$ cat src/rtl/hazard_if.sv
// Datapath <-> hazard unit bundle: register addresses and control bits in,
// stall/flush/forward selects and status out.
interface hazard_if #(
    parameter int REG_ADDR_WIDTH = 5,
    parameter int CNT_WIDTH      = 32
);
    logic [REG_ADDR_WIDTH-1:0] Rs1D, Rs2D;
    logic [REG_ADDR_WIDTH-1:0] Rs1E, Rs2E, RdE;
    logic [REG_ADDR_WIDTH-1:0] RdM, RdW;
    logic RegWriteM, RegWriteW;
    logic ResultSrcE0, PCSrcE;
    logic MemReqM, MemReadyM;
    logic CntClear;
    logic StallF, StallD, StallE, StallM;
    logic FlushD, FlushE, FlushW;
    logic [1:0] ForwardAE, ForwardEE;
    logic MemTimeout;
    logic [CNT_WIDTH-1:0] StallCount, FlushCount;

    modport master (
        output Rs1D, Rs2D, Rs1E, Rs2E, RdE, RdM, RdW,
        output RegWriteM, RegWriteW, ResultSrcE0, PCSrcE,
        output MemReqM, MemReadyM, CntClear,
        input  StallF, StallD, StallE, StallM,
        input  FlushD, FlushE, FlushW,
        input  ForwardAE, ForwardEE, MemTimeout,
        input  StallCount, FlushCount
    );

    modport slave (
        input  Rs1D, Rs2D, Rs1E, Rs2E, RdE, RdM, RdW,
        input  RegWriteM, RegWriteW, ResultSrcE0, PCSrcE,
        input  MemReqM, MemReadyM, CntClear,
        output StallF, StallD, StallE, StallM,
        output FlushD, FlushE, FlushW,
        output ForwardAE, ForwardEE, MemTimeout,
        output StallCount, FlushCount
    );
endinterface

$ cat src/rtl/hazard_unit.sv
// Hazard/forwarding controller: post-reset flush, memory wait with
// timeout detection, saturating stall and flush counters.
module hazard_unit #(
    parameter int REG_ADDR_WIDTH = 5,
    parameter int CNT_WIDTH      = 32,
    parameter int TIMEOUT        = 16
) (
    input logic clk,
    input logic reset,
    hazard_if.slave hz
);
    localparam int WW = $clog2(TIMEOUT + 1);

    typedef enum logic [1:0] {INIT, RUN, MEM_WAIT} state_t;

    state_t state;
    logic [WW-1:0] wait_cnt;
    logic mem_timeout;
    logic [CNT_WIDTH-1:0] stall_cnt, flush_cnt;

    logic lw_stall, mem_stall, flush_br, stall_inc;
    logic stall_f, stall_d, stall_e, stall_m;
    logic flush_d, flush_e, flush_w;
    logic [1:0] fwd_a, fwd_b;

    assign lw_stall = hz.ResultSrcE0 && (hz.RdE != '0)
                   && ((hz.Rs1D == hz.RdE) || (hz.Rs2D == hz.RdE));
    assign mem_stall = hz.MemReqM && !hz.MemReadyM;

    always_comb begin
        fwd_a = 2'd0;
        fwd_b = 2'd0;
        if (hz.RegWriteM && hz.RdM != '0 && hz.Rs1E == hz.RdM)
            fwd_a = 2'd2;
        else if (hz.RegWriteW && hz.RdW != '0 && hz.Rs1E == hz.RdW)
            fwd_a = 2'd1;
        if (hz.RegWriteM && hz.RdM != '0 && hz.Rs2E == hz.RdM)
            fwd_b = 2'd2;
        else if (hz.RegWriteW && hz.RdW != '0 && hz.Rs2E == hz.RdW)
            fwd_b = 2'd1;
    end

    // A branch seen during a memory wait stays frozen in E, so it is
    // applied once the wait ends rather than being dropped.
    always_comb begin
        stall_f  = 1'b0;
        stall_d  = 1'b0;
        stall_e  = 1'b0;
        stall_m  = 1'b0;
        flush_d  = 1'b0;
        flush_e  = 1'b0;
        flush_w  = 1'b0;
        flush_br = 1'b0;
        if (state == INIT) begin
            stall_f = 1'b1;
            flush_d = 1'b1;
            flush_e = 1'b1;
        end else if (mem_stall) begin
            stall_f = 1'b1;
            stall_d = 1'b1;
            stall_e = 1'b1;
            stall_m = 1'b1;
            flush_w = 1'b1;
        end else begin
            stall_f  = lw_stall;
            stall_d  = lw_stall;
            flush_e  = lw_stall | hz.PCSrcE;
            flush_d  = hz.PCSrcE;
            flush_br = hz.PCSrcE;
        end
    end

    assign stall_inc = (state != INIT) && (lw_stall || mem_stall);

    always_ff @(posedge clk or posedge reset) begin
        if (reset) begin
            state       <= INIT;
            wait_cnt    <= '0;
            mem_timeout <= 1'b0;
        end else begin
            unique case (state)
                INIT:     state <= RUN;
                RUN:      state <= mem_stall ? MEM_WAIT : RUN;
                MEM_WAIT: state <= mem_stall ? MEM_WAIT : RUN;
                default:  state <= INIT;
            endcase
            if (mem_stall) begin
                if (wait_cnt != WW'(TIMEOUT))
                    wait_cnt <= wait_cnt + WW'(1);
                if (wait_cnt >= WW'(TIMEOUT - 1))
                    mem_timeout <= 1'b1;
            end else begin
                wait_cnt <= '0;
            end
        end
    end

    always_ff @(posedge clk or posedge reset) begin
        if (reset) begin
            stall_cnt <= '0;
            flush_cnt <= '0;
        end else if (hz.CntClear) begin
            stall_cnt <= '0;
            flush_cnt <= '0;
        end else begin
            if (stall_inc && stall_cnt != '1)
                stall_cnt <= stall_cnt + CNT_WIDTH'(1);
            if (flush_br && flush_cnt != '1)
                flush_cnt <= flush_cnt + CNT_WIDTH'(1);
        end
    end

    assign hz.StallF     = stall_f;
    assign hz.StallD     = stall_d;
    assign hz.StallE     = stall_e;
    assign hz.StallM     = stall_m;
    assign hz.FlushD     = flush_d;
    assign hz.FlushE     = flush_e;
    assign hz.FlushW     = flush_w;
    assign hz.ForwardAE  = fwd_a;
    assign hz.ForwardEE  = fwd_b;
    assign hz.MemTimeout = mem_timeout;
    assign hz.StallCount = stall_cnt;
    assign hz.FlushCount = flush_cnt;
endmodule

$ cat src/flat_wrapper.sv
// flat-port wrapper written by rule: the top's interface ports become plain ports
module hazard_unit_flat 
#(
    parameter int REG_ADDR_WIDTH = 5,
    parameter int CNT_WIDTH      = 32,
    parameter int TIMEOUT        = 16
)
  (clk, reset, hz_Rs1D, hz_Rs2D, hz_Rs1E, hz_Rs2E, hz_RdE, hz_RdM, hz_RdW, hz_RegWriteM, hz_RegWriteW, hz_ResultSrcE0, hz_PCSrcE, hz_MemReqM, hz_MemReadyM, hz_CntClear, hz_StallF, hz_StallD, hz_StallE, hz_StallM, hz_FlushD, hz_FlushE, hz_FlushW, hz_ForwardAE, hz_ForwardEE, hz_MemTimeout, hz_StallCount, hz_FlushCount);
  hazard_if #(.REG_ADDR_WIDTH(REG_ADDR_WIDTH), .CNT_WIDTH(CNT_WIDTH)) hz_i ();
  input logic clk;
  input logic reset;
  input wire logic [$bits(hz_i.Rs1D)-1:0] hz_Rs1D;
  input wire logic [$bits(hz_i.Rs2D)-1:0] hz_Rs2D;
  input wire logic [$bits(hz_i.Rs1E)-1:0] hz_Rs1E;
  input wire logic [$bits(hz_i.Rs2E)-1:0] hz_Rs2E;
  input wire logic [$bits(hz_i.RdE)-1:0] hz_RdE;
  input wire logic [$bits(hz_i.RdM)-1:0] hz_RdM;
  input wire logic [$bits(hz_i.RdW)-1:0] hz_RdW;
  input wire logic [$bits(hz_i.RegWriteM)-1:0] hz_RegWriteM;
  input wire logic [$bits(hz_i.RegWriteW)-1:0] hz_RegWriteW;
  input wire logic [$bits(hz_i.ResultSrcE0)-1:0] hz_ResultSrcE0;
  input wire logic [$bits(hz_i.PCSrcE)-1:0] hz_PCSrcE;
  input wire logic [$bits(hz_i.MemReqM)-1:0] hz_MemReqM;
  input wire logic [$bits(hz_i.MemReadyM)-1:0] hz_MemReadyM;
  input wire logic [$bits(hz_i.CntClear)-1:0] hz_CntClear;
  output wire logic [$bits(hz_i.StallF)-1:0] hz_StallF;
  output wire logic [$bits(hz_i.StallD)-1:0] hz_StallD;
  output wire logic [$bits(hz_i.StallE)-1:0] hz_StallE;
  output wire logic [$bits(hz_i.StallM)-1:0] hz_StallM;
  output wire logic [$bits(hz_i.FlushD)-1:0] hz_FlushD;
  output wire logic [$bits(hz_i.FlushE)-1:0] hz_FlushE;
  output wire logic [$bits(hz_i.FlushW)-1:0] hz_FlushW;
  output wire logic [$bits(hz_i.ForwardAE)-1:0] hz_ForwardAE;
  output wire logic [$bits(hz_i.ForwardEE)-1:0] hz_ForwardEE;
  output wire logic [$bits(hz_i.MemTimeout)-1:0] hz_MemTimeout;
  output wire logic [$bits(hz_i.StallCount)-1:0] hz_StallCount;
  output wire logic [$bits(hz_i.FlushCount)-1:0] hz_FlushCount;
  assign hz_i.Rs1D = hz_Rs1D;
  assign hz_i.Rs2D = hz_Rs2D;
  assign hz_i.Rs1E = hz_Rs1E;
  assign hz_i.Rs2E = hz_Rs2E;
  assign hz_i.RdE = hz_RdE;
  assign hz_i.RdM = hz_RdM;
  assign hz_i.RdW = hz_RdW;
  assign hz_i.RegWriteM = hz_RegWriteM;
  assign hz_i.RegWriteW = hz_RegWriteW;
  assign hz_i.ResultSrcE0 = hz_ResultSrcE0;
  assign hz_i.PCSrcE = hz_PCSrcE;
  assign hz_i.MemReqM = hz_MemReqM;
  assign hz_i.MemReadyM = hz_MemReadyM;
  assign hz_i.CntClear = hz_CntClear;
  assign hz_StallF = hz_i.StallF;
  assign hz_StallD = hz_i.StallD;
  assign hz_StallE = hz_i.StallE;
  assign hz_StallM = hz_i.StallM;
  assign hz_FlushD = hz_i.FlushD;
  assign hz_FlushE = hz_i.FlushE;
  assign hz_FlushW = hz_i.FlushW;
  assign hz_ForwardAE = hz_i.ForwardAE;
  assign hz_ForwardEE = hz_i.ForwardEE;
  assign hz_MemTimeout = hz_i.MemTimeout;
  assign hz_StallCount = hz_i.StallCount;
  assign hz_FlushCount = hz_i.FlushCount;
  hazard_unit #(.REG_ADDR_WIDTH(REG_ADDR_WIDTH), .CNT_WIDTH(CNT_WIDTH), .TIMEOUT(TIMEOUT)) u_core (.clk(clk), .reset(reset), .hz(hz_i));
endmodule
$ cat config.mk
export PLATFORM = ihp-sg13g2
export DESIGN_NAME = hazard_unit_flat
export DESIGN_NICKNAME = d
export VERILOG_FILES = /design/src/rtl/hazard_if.sv /design/src/rtl/hazard_unit.sv /design/src/flat_wrapper.sv
export SDC_FILE = /design/constraint.sdc
export NUM_CORES = 1
export LEC_CHECK = 0
export ABC_AREA = 1
export BUFFER_PORTS_ARGS = -buffer_cell sg13g2_buf_2
export CORE_MARGIN = 22
export CORE_UTILIZATION = 50
export CTS_CLUSTER_SIZE = 6
export DETAILED_ROUTE_END_ITERATION = 12
export GPL_TIMING_DRIVEN = 0
export PLACE_DENSITY = 0.91
export SLEW_MARGIN = 20
export SYNTH_ARGS = -nofsm -noshare
export SYNTH_HDL_FRONTEND = slang
export SYNTH_SLANG_ARGS = --single-unit
$ cat constraint.sdc
create_clock -name clk -period 2.5 [get_ports clk]
set_input_delay 0.5 -clock clk [delete_from_list [all_inputs] [get_ports clk]]
set_output_delay 0.5 -clock clk [all_outputs]
set_load 0.03 [all_outputs]
Word-level counts from Yosys, hierarchy flattened:

Index checks and enable logic that the tools add are counted.

* input port bits: 44
* output and inout port bits: 76
* register bits after elaboration: 72

* muxes and demuxes: 22
* equality and inequality tests: 12
* bitwise operators: 1
* order comparisons: 1
* add/subtract/negate cells: 3
* reductions and logical operators: 24

Operator list (number)
* 32-bit two-way mux: 4
* 32-bit by 1-bit adder with 32-bit output (second input constant): 2
* 32-bit != test (second input constant): 2
* 5-bit equality test: 6
* 5-bit nonzero test: 3
* 1-bit logical AND: 12
* 1-bit two-way mux: 12
* 5-bit two-way mux: 2
* 2-bit two-way mux: 3
* 2-bit nonzero test: 3
* 5-bit by 1-bit adder with 5-bit output (second input constant): 1
* 5-bit by 4-bit >= comparator with 1-bit output (second input constant): 1
* 5-bit != test (second input constant): 1
* 2-bit one-hot mux with 2 select lines: 1
* 2-bit by 1-bit equality test with 1-bit output (second input constant): 1
* 2-bit equality test (second input constant): 1
* 2-bit logical NOT: 1
* 1-bit logical OR: 2
* 2-bit != test (second input constant): 1
* 2-bit AND reduction: 1
* 2-bit OR reduction: 1
* 1-bit logical NOT: 1
* 1-bit bitwise OR: 1

Logic depth before layout (Yosys ltp):

Gate-level depths: netlist of the first run.

* depth after elaboration: 8
* depth in mapped cells: 19
* mapped depth without buffers: 18

Worst setup path after synthesis of the first run:

OpenSTA, ideal clock, no wires.

* path type: register to register
* start: register u_core.flush_cnt[1] (netlist: u_core.hz.FlushCount[1])
* end: register u_core.flush_cnt[13] (netlist: u_core.hz.FlushCount[13])
* data arrival time: 2734 ps
* path slack: -356 ps
* path buffers: 2
* stages on the path, launching flop included: 18
* setup time: 121 ps
* cell sequence: dfrbpq_1 > nand2_2 > nor3_2 > nand4_1 > nor3_2 > nand4_1 > nor3_2 > nand4_1 > nor3_2 > nand4_1 > nor3_2 > nand4_1 > nor3_2 > nand4_1 > buf_4 > buf_4 > a21oi_1 > nor2b_1

* cells in the longest elaborated chain, start to end: 3

RTL lines
* from (decl): RTL line hazard_unit.sv:19 `logic [CNT_WIDTH-1:0] stall_cnt, flush_cnt;`
* from (signal assigned): RTL line hazard_unit.sv:109 `flush_cnt <= flush_cnt + CNT_WIDTH'(1);`
* 32-bit by 1-bit adder with 32-bit output / 32-bit != test (equally long branches): RTL line hazard_unit.sv:109, hazard_unit.sv:108
* 32-bit two-way mux / 1-bit logical AND (equally long branches): RTL line hazard_unit.sv:108 `if (flush_br && flush_cnt != '1)`
* 32-bit two-way mux / 2-bit nonzero test (equally long branches)

Parallel ways exist; a longest one is shown, timed or not. The select of a mux whose other input is x is not followed.
A chain may end at the register's enable or synchronous reset.

Worst setup path in the final report of the first run:

* start: register u_core.stall_cnt[2] (netlist: u_core.hz.StallCount[2])
* end: register u_core.stall_cnt[26] (netlist: u_core.hz.StallCount[26])

* cells in the longest elaborated chain, start to end: 3

RTL lines
* from (decl): RTL line hazard_unit.sv:19
* from (signal assigned): RTL line hazard_unit.sv:107 `stall_cnt <= stall_cnt + CNT_WIDTH'(1);`
* 32-bit by 1-bit adder with 32-bit output / 32-bit != test (equally long branches): RTL line hazard_unit.sv:107, hazard_unit.sv:106
* 32-bit two-way mux / 1-bit logical AND (equally long branches): RTL line hazard_unit.sv:106 `if (stall_inc && stall_cnt != '1)`
* 32-bit two-way mux / 2-bit nonzero test (equally long branches)

Parallel ways exist; a longest one is shown, timed or not. The select of a mux whose other input is x is not followed.

==> impl_metrics.tcl, run 1 <==
set metrics [dict create \
    worst_slack_ns -0.517 \
    grt_pass1_vias 5628 \
    drc_errors 0 \
    diodes 0 \
    io_pins 120 \
    drv_slew 0 \
    fin_skew_ns 0.0122 \
    num_rows 33 \
    final_cell_mix "buf_1 (184), buf_2 (130), nand2_2 (73), inv_1 (65), dfrbpq_1 (64)" \
    drt-initial-drc-count 504 \
    synth.distinct_cells 22 \
    reg2reg_slack_ns -0.52 \
    cts_tree "built" \
    grt_max_degree 17 \
    insertion_delay_ns 0.35 \
    postPlaceCellArea_sq_mm 0.00966 \
    drtPass1Iterations 5 \
    crit_type "register to register" \
    leakage_nw 348 \
    syn_avg_cell_area_sq_um 13.7 \
    path_depth 24 \
    fin_area_sq_mm 0.0121 \
    yosys.area.top_type "dfrbpq_1" \
    slew_headroom 0.860 \
    portBuffers 118 \
    violations "max-fanout violations, negative setup slack" \
    vias 5919 \
    initial_core_util 0.511 \
    yosys_warnings 1 \
    timing.setup.tns_ns -22.92 \
    setup_viol 64 \
    hp-class "register to register" \
    cts_buffers 17 \
    crit_slowest_cell "dfrbpq_2" \
    ant_nets 0 \
    r2r_cells 24 \
    ctsLongestPathBuffers 2 \
    netlist_instances 594 \
    power_density_mw_per_mm2 228 \
    antenna_found_initial 0 \
    rsz0062_at_grt "true" \
    yosysTopAreaCellShare 0.435 \
    postCtsHoldBufs 0 \
    grt_pass1_wl_mm 39.9 \
    fanout_violations 1 \
    die_area_sq_mm 0.0294 \
    wl_per_cell_um 28.7 \
    fin_crit_ns 3.02 \
    core_sq_mm 0.0159 \
    pre_cts_slack_ns -1.42 \
    slowest_delay_ns 0.22 \
    synth_seq_area_share 0.435 \
    fmax_mhz 331 \
    syn2layout_area_growth_pct 49.6 \
    critPathTopFamily "simple AND/OR/NAND/NOR gates" \
    hold_viol 0 \
    path_cells "inv_2 > nor3_2 > nand4_1 > buf_2 > nor3_2 > nand4_1 > buf_2 > nor3_2 > nand4_1 > nor3_2 > nand4_1 > nor3_2 > nand4_1 > buf_2 > nor3_2 > nand4_1 > buf_2 > nand2_2 > nand2_2 > buf_16 > buf_16 > buf_16 > nand2_2 > nand2_1" \
    grt_usage 0.122 \
    vdd_drop_max_v 0.00411 \
    n_tap_cell 0 \
    root_buffer "buf_4" \
    final_common_cell "buf_1" \
    p_total_mw 2.76 \
    yosys-top-cells-area "dfrbpq_1 (43%), nand2_1 (11%), nand3_1 (6.6%)" \
    via_per_inst 6.35 \
    cts.sinks 72 \
    die-height_um 171 \
    path_buf_inv 8 \
    syn_nets 638 \
    ys_seq_elements 72 \
    dp_hpwl_mm 16.5 \
    path_max_fanout 8 \
    required_ns 2.72 \
    die_w_um 171 \
    overflow 0 \
    tightest_slew_ns 0.352 \
    place.gp.congestion 0.600 \
    status "finished, violations left" \
    htree_levels 4 \
    wl_mm 26.7 \
    layout-drive-gt1-share 0.318 \
    cp-end-kind "register" \
    arrival_ns 3.24 \
    fin_crit_sh 1.21 \
    clk_pin_slew_ns 0.03 \
    layout.nets 970 \
    whs_path_depth 1 \
    cap_viol_max_count 0 \
    nFillCells 595 \
    synth_area_sq_mm 0.00811 \
    cp-start-kind "register" \
]
[Yosys cell counts]
cell	number
xnor2_1	29
buf_8	2
o21ai_1	9
dfrbpq_1	72
nand2b_1	4
buf_2	6
inv_1	64
buf_4	3
nor2b_1	7
nand2_2	5
nand3_1	59
nor2_1	60
nor3_1	40
nor4_1	5
nand2_1	123
buf_1	17
nand4_1	33
and2_1	5
nor3_2	12
or4_1	2
xor2_1	12
a21oi_1	25
[sequential cells by signal (all words and copies together) (netlist names)]
| name | count |
|---|---|
| u_core.hz.StallCount | 32 |
| u_core.hz.MemTimeout | 1 |
| u_core.hz.FlushCount | 32 |
| u_core.wait_cnt | 5 |
| u_core.state | 2 |
[layer usage]
layer,vias to the layer above,wire (um),global-route usage
Metal1,2680,-,-
Metal2,2727,13200,0.330
Metal3,495,10200,0.162
Metal4,17,3210,0.0179
Metal5,-,159,0
[path summary, 6_finish.rpt]
path	start	end
max	u_core.hz.StallCount[2]	u_core.hz.StallCount[26]
min	u_core.hz.MemTimeout	u_core.hz.MemTimeout
max reg2reg	u_core.hz.StallCount[2]	u_core.hz.StallCount[26]
min reg2reg	u_core.hz.MemTimeout	u_core.hz.MemTimeout
max in group asynchronous	reset	u_core.hz.StallCount[1]
min in group asynchronous	reset	u_core.hz.StallCount[29]
[stage by stage]
| step | hold WS, ns | cells | utilization |
|---|---|---|---|
| finish | 0.292 | 932 | 0.765 |
| global route | 0.309 | 932 | 0.765 |
| CTS | 0.283 | 943 | 0.749 |
| detailed placement | 0.273 | 750 | 0.609 |
| global placement | 0.265 | 712 | 0.592 |
| floorplan | 0.251 | 594 | - |
[report_power, final]
group          switching, mW  internal (mW)
clock                  0.340          0.492
combinational          0.187          0.164
sequential           0.00703           1.57
total                  0.534           2.23
[area by class of cell]
class                           count  area [sq um]  share of cell area
Clock buffer                       17           392              0.0323
Buffer                             26           445              0.0366
Sequential cell                    72          3540               0.292
Multi-Input combinational cell    430          4340               0.358
Timing Repair Buffer              315          3010               0.248
Clock inverter                      8          43.5             0.00359
Inverter                           64           361              0.0298
[logic make-up after synthesis]
family / share of synthesized area
simple gates: 0.378
flops: 0.435
compound gates: 0.0380
xor+xnor: 0.0734
buf+inv: 0.0760
[timing repair]
action                     CTS  global route
gates resized for setup     95            50
pin swaps                   43            43
cloned                       0             0
setup endpoints to repair   64            64
setup buffers              198            18
(Power assumes the default switching activity.)
==> run 2, diff against run 1 <==
Settings changed: CORE_ASPECT_RATIO from default to 0.5.
==> impl_metrics.tcl, run 2 (synthesized netlist as in run 1, its figures left out) <==
set metrics [dict create \
    status "finished, violations left" \
    violations "max-fanout violations, negative setup slack" \
    die_w_um 224 \
    fanout_violations 1 \
    drt-initial-drc-count 948 \
    clk_pin_slew_ns 0.03 \
    wl_mm 39.3 \
    final_common_cell "buf_1" \
    fin_crit_sh 1.34 \
    htree_levels 4 \
    antenna_found_initial 0 \
    vias 7256 \
    arrival_ns 3.48 \
    syn2layout_area_growth_pct 62.9 \
    pre_cts_slack_ns -1.33 \
    wl_per_cell_um 40.3 \
    hp-class "register to register" \
    fin_skew_ns 0.00725 \
    fmax_mhz 300 \
    overflow 0 \
    whs_path_depth 1 \
    metal4_length_mm 8.41 \
    utilization 0.845 \
    die-height_um 134 \
    fin_crit_ns 3.34 \
    portBuffers 118 \
    cp-start-kind "register" \
    path_max_fanout 4 \
    ctsLongestPathBuffers 2 \
    timing.rr.start "u_core.hz.FlushCount[0]" \
    dp_hpwl_mm 16.2 \
    rsz0062_at_grt "true" \
    power_density_mw_per_mm2 260 \
    n_tap_cell 0 \
    die_area_sq_mm 0.0300 \
    postCtsHoldBufs 0 \
    reg2reg_to "u_core.hz.FlushCount[0]" \
    drtPass1Iterations 5 \
    diodes 0 \
    layout-drive-gt1-share 0.332 \
    drv_slew 0 \
    cts_tree "built" \
    cap_viol_max_count 0 \
    hold_ws_ns 0.316 \
    crit_slowest_cell "nand4_1" \
    worstHoldStart "u_core.wait_cnt[4]" \
    crit_type "register to register" \
    layout.nets 1013 \
    cts.sinks 72 \
    hold_viol 0 \
    path_cells "nand2_2 > nor3_2 > buf_1 > nand4_1 > buf_2 > nor3_2 > nand4_1 > buf_2 > nor3_2 > nand4_1 > nor3_2 > nand4_1 > buf_4 > nor3_2 > nand4_1 > nor3_2 > nand4_1 > buf_2 > buf_8 > buf_16 > buf_16 > nand2_2 > nand2_2 > a21oi_2" \
    initial_core_util 0.518 \
    num_rows 23 \
    slew_headroom 0.839 \
    worst_slack_ns -0.838 \
    grt_pass1_wl_mm 50.8 \
    cp-end-kind "register" \
    cts_buffers 17 \
    wl_metal2_mm 15.2 \
    grt_usage 0.153 \
    grt_pass1_vias 6621 \
    io_pins 120 \
    tightest_slew_ns 0.403 \
    ant_nets 0 \
    final_cell_mix "buf_1 (220), buf_2 (127), nand2_2 (82), inv_1 (65), dfrbpq_1 (64)" \
    postPlaceCellArea_sq_mm 0.00966 \
    dr_wl_metal3_mm 14.6 \
    min_to "u_core.wait_cnt[4]" \
    grt_max_degree 17 \
    setup_viol 64 \
    r2r_cells 24 \
    via_per_inst 7.44 \
    core_sq_mm 0.0156 \
    fin_area_sq_mm 0.0132 \
    reg2reg_slack_ns -0.84 \
    place.gp.congestion 0.582 \
    root_buffer "buf_8" \
    leakage_nw 315 \
    drc_errors 0 \
    slowest_delay_ns 0.24 \
    insertion_delay_ns 0.30 \
    vdd_drop_max_v 0.00452 \
    required_ns 2.64 \
]
-- run 2: cell types whose count changed in the layout (fill, tap and decap cells not counted), moves of 3 or more --
cell,delta
a21oi_2,+3
nor2_2,+4
a21oi_1,-3
buf_2,-3
buf_16,+24
buf_1,+36
nand2_1,-9
nand2_2,+9
nor2_1,-4
buf_8,-14
-- run 2: layout make-up --
| class | instances | area, sq um |
|---|---|---|
| multi-input cells | 430 | 4430 |
| repair buffers | 357 | 3580 |
| flip-flops and latches | 72 | 3540 |
| inverters | 64 | 365 |
| clock buffers | 17 | 749 |
| plain buffers | 27 | 512 |
| clock inverters | 8 | 43.5 |
| fillers | 391 | 2430 |
-- run 2: timing repair --
action | CTS | global route
resized for setup | 108 | 87
endpoints found under the hold margin | 0 | 0
pin swaps | 54 | 47
endpoints found under the setup margin | 64 | 64
setup buffers | 260 | 40
-- run 2: worst max-delay path by stage --
stage | from | slack, ns | end | cells past startpoint
after floorplan | u_core.hz.FlushCount[1] | -0.35 | u_core.hz.FlushCount[13] | 17
after global placement | u_core.hz.FlushCount[1] | -0.72 | u_core.hz.FlushCount[13] | 17
after detailed placement | u_core.hz.StallCount[0] | -1.33 | u_core.hz.StallCount[18] | 21
after CTS | u_core.hz.StallCount[1] | -0.42 | u_core.hz.StallCount[7] | 23
after global routing | u_core.hz.FlushCount[3] | -0.86 | u_core.hz.FlushCount[0] | 24
final | u_core.hz.FlushCount[0] | -0.84 | u_core.hz.FlushCount[0] | 24
-- run 2: report_power, final --
part	switching [mW]	internal [mW]
Clock	0.476	0.967
Combinational	0.221	0.181
Sequential	0.00860	1.58
Total	0.706	2.72
-- run 2: per-stage QoR --
stage / total power, mW / TNS (ns) / cells
6_report: 3.43 / -45.58 / 975
5_1_grt: 3.47 / -49.45 / 975
4_1_cts: 3.29 / -22.90 / 998
3_5_place_dp: 1.84 / -68.64 / 750
3_3_place_gp: 1.82 / -40.07 / 712
2_1_floorplan: 1.74 / -18.34 / 594
-- run 2: metal layers --
metal	global-route usage	part of all wire	up-vias
Metal1	-	-	2773
Metal3	0.202	0.37	1046
Metal5	0	0.026	-
Metal4	0.0615	0.21	156
Metal2	0.380	0.39	3281
-- run 2: critical path: cells and delay by family, from the launching register on --
kind	cells	cell delay, ns
AND/OR/NAND/NOR	15	2.01
buffers and inverters	8	0.78
flip-flops	1	0.20
AO/OA/AOI/OAI	1	0.17
==> run 3, diff against run 2 <==
Settings changed: MAX_ROUTING_LAYER from default to Metal4.
==> impl_metrics.tcl, run 3 (synthesized netlist as in run 1, its figures left out) <==
set metrics [dict create \
    status "finished, violations left" \
    violations "max-fanout violations, negative setup slack" \
    cts.sinks 72 \
    diodes 0 \
    grt.busiest_layer "Metal2" \
    insertion_delay_ns 0.31 \
    worstHoldStart "u_core.wait_cnt[0]" \
    grt_usage 0.213 \
    timing.setup.tns_ns -51.44 \
    die_area_sq_mm 0.0300 \
    initial_core_util 0.518 \
    hold_viol 0 \
    nFillCells 372 \
    postCtsHoldBufs 0 \
    num_rows 23 \
    n_tap_cell 0 \
    place.gp.congestion 0.730 \
    hold_ws_ns 0.320 \
    min_to "u_core.wait_cnt[0]" \
    via_per_inst 7.43 \
    final_cell_mix "buf_1 (223), buf_2 (130), nand2_2 (78), inv_1 (65), dfrbpq_1 (64)" \
    overflow 0 \
    die_w_um 224 \
    worst_slack_ns -0.947 \
    whs_path_depth 1 \
    p_switching_uw 701 \
    wl_mm 39.5 \
    layout.nets 1019 \
    wl_per_cell_um 40.3 \
    intPower_mw 2.73 \
    htree_levels 4 \
    pre_cts_slack_ns -1.33 \
    reg2reg_to "u_core.hz.StallCount[16]" \
    tightest_slew_ns 0.376 \
    cts_tree "built" \
    postPlaceCellArea_sq_mm 0.00966 \
    required_ns 2.67 \
    drc_errors 0 \
    sequentialPowerShare 0.463 \
    dp.cells 750 \
    rsz0062_at_grt "true" \
    dp_hpwl_mm 16.2 \
    crit_type "register to register" \
    layout-drive-gt1-share 0.330 \
    fin_skew_ns 0.0121 \
    cp-end-kind "register" \
    drt-initial-drc-count 1161 \
    ctsLongestPathBuffers 2 \
    vias 7287 \
    cp-start-kind "register" \
    cts_buffers 17 \
    grt_use_metal2 0.376 \
    root_buffer "buf_8" \
    die-height_um 134 \
    clk_pin_slew_ns 0.03 \
    r2r_cells 22 \
    grt_max_degree 17 \
    hp-class "register to register" \
    vdd_drop_max_v 0.00662 \
    core_sq_mm 0.0156 \
    switching_share 0.205 \
    utilization 0.847 \
    timing.rr.start "u_core.hz.StallCount[1]" \
    grt_use_metal3 0.203 \
    arrival_ns 3.61 \
    combPwrFrac 0.117 \
    fanout_violations 1 \
    power_density_mw_per_mm2 258 \
    path_max_fanout 8 \
    fmax_mhz 290 \
    setup_viol 64 \
    drv_slew 0 \
    grt_util_metal4 0.0632 \
    pwr-share-clk 0.421 \
    fin_area_sq_mm 0.0133 \
    fin_crit_sh 1.38 \
    fin_crit_ns 3.45 \
    grt_pass1_vias 6635 \
    final_common_cell "buf_1" \
    slew_headroom 0.850 \
    p_total_mw 3.43 \
    antenna_found_initial 0 \
    leakage_nw 317 \
    grt_pass1_wl_mm 50.9 \
    stdcell_count 981 \
    portBuffers 118 \
    io_pins 120 \
    syn2layout_area_growth_pct 63.4 \
    cap_viol_max_count 0 \
    drtPass1Iterations 6 \
    reg2reg_slack_ns -0.95 \
    ant_nets 0 \
]
==> run 3: changes by cell type in the layout (fill, tap and decap cells not counted) <==
cell	change
a21oi_2	+1
buf_2	+3
nand2_2	-4
buf_1	+3
a21oi_1	-1
nand2_1	+4
==> run 3: worst max path at each step <==
stage                                  from                        to  slack (ns)
CTS                 u_core.hz.StallCount[1]   u_core.hz.StallCount[7]       -0.42
global placement    u_core.hz.FlushCount[1]  u_core.hz.FlushCount[13]       -0.72
floorplan           u_core.hz.FlushCount[1]  u_core.hz.FlushCount[13]       -0.35
finish              u_core.hz.StallCount[1]  u_core.hz.StallCount[16]       -0.95
global route        u_core.hz.StallCount[1]  u_core.hz.StallCount[16]       -0.99
detailed placement  u_core.hz.StallCount[0]  u_core.hz.StallCount[18]       -1.33
==> run 3: routing by layer <==
metal / vias up / wire (um) / share of wire
Metal1: 2783 / - / -
Metal2: 3341 / 15000 / 0.38
Metal3: 1163 / 15800 / 0.40
Metal4: 0 / 8770 / 0.22
Metal5: - / 0 / 0
==> run 3: layout make-up <==
cell class                      instances  area, sq um  share of cell area
Inverter                               64          365              0.0275
Clock inverter                          8         43.5             0.00328
Sequential cell                        72         3540               0.267
Timing Repair Buffer                  363         3630               0.274
Buffer                                 27          512              0.0386
Multi-Input combinational cell        430         4420               0.333
Clock buffer                           17          749              0.0565
==> run 3: power by group through the flow <==
stage | sequential (mW) | combinational, mW | clock, mW
floorplan | 1.60 | 0.137 | 0
global placement | 1.60 | 0.219 | 0
detailed placement | 1.60 | 0.245 | 0
CTS | 1.58 | 0.321 | 1.38
global route | 1.58 | 0.408 | 1.47
finish | 1.58 | 0.400 | 1.44
==> run 3: critical path, cell delays in order, from the launching register on <==
cell and delay (ns):
dfrbpq_2 0.20, nand2_2 0.07, nor3_2 0.14, nand4_1 0.17, buf_2 0.13, nor3_2 0.11, nand4_1 0.22, nor3_2 0.15
buf_2 0.12, nand4_1 0.19, nor3_2 0.14, nand4_1 0.22, nor3_2 0.16, nand4_1 0.15, buf_1 0.12, nor3_2 0.12
nand4_1 0.26, nand2_2 0.12, buf_8 0.12, buf_16 0.08, buf_16 0.07, nand3_1 0.16, nand2_2 0.10
==> run 3: repair_timing <==
item	CTS	global route
gates resized for setup	108	87
endpoints found under the hold margin	0	0
setup buffers	260	39
endpoints found under the setup margin	64	64
pin swaps	54	47
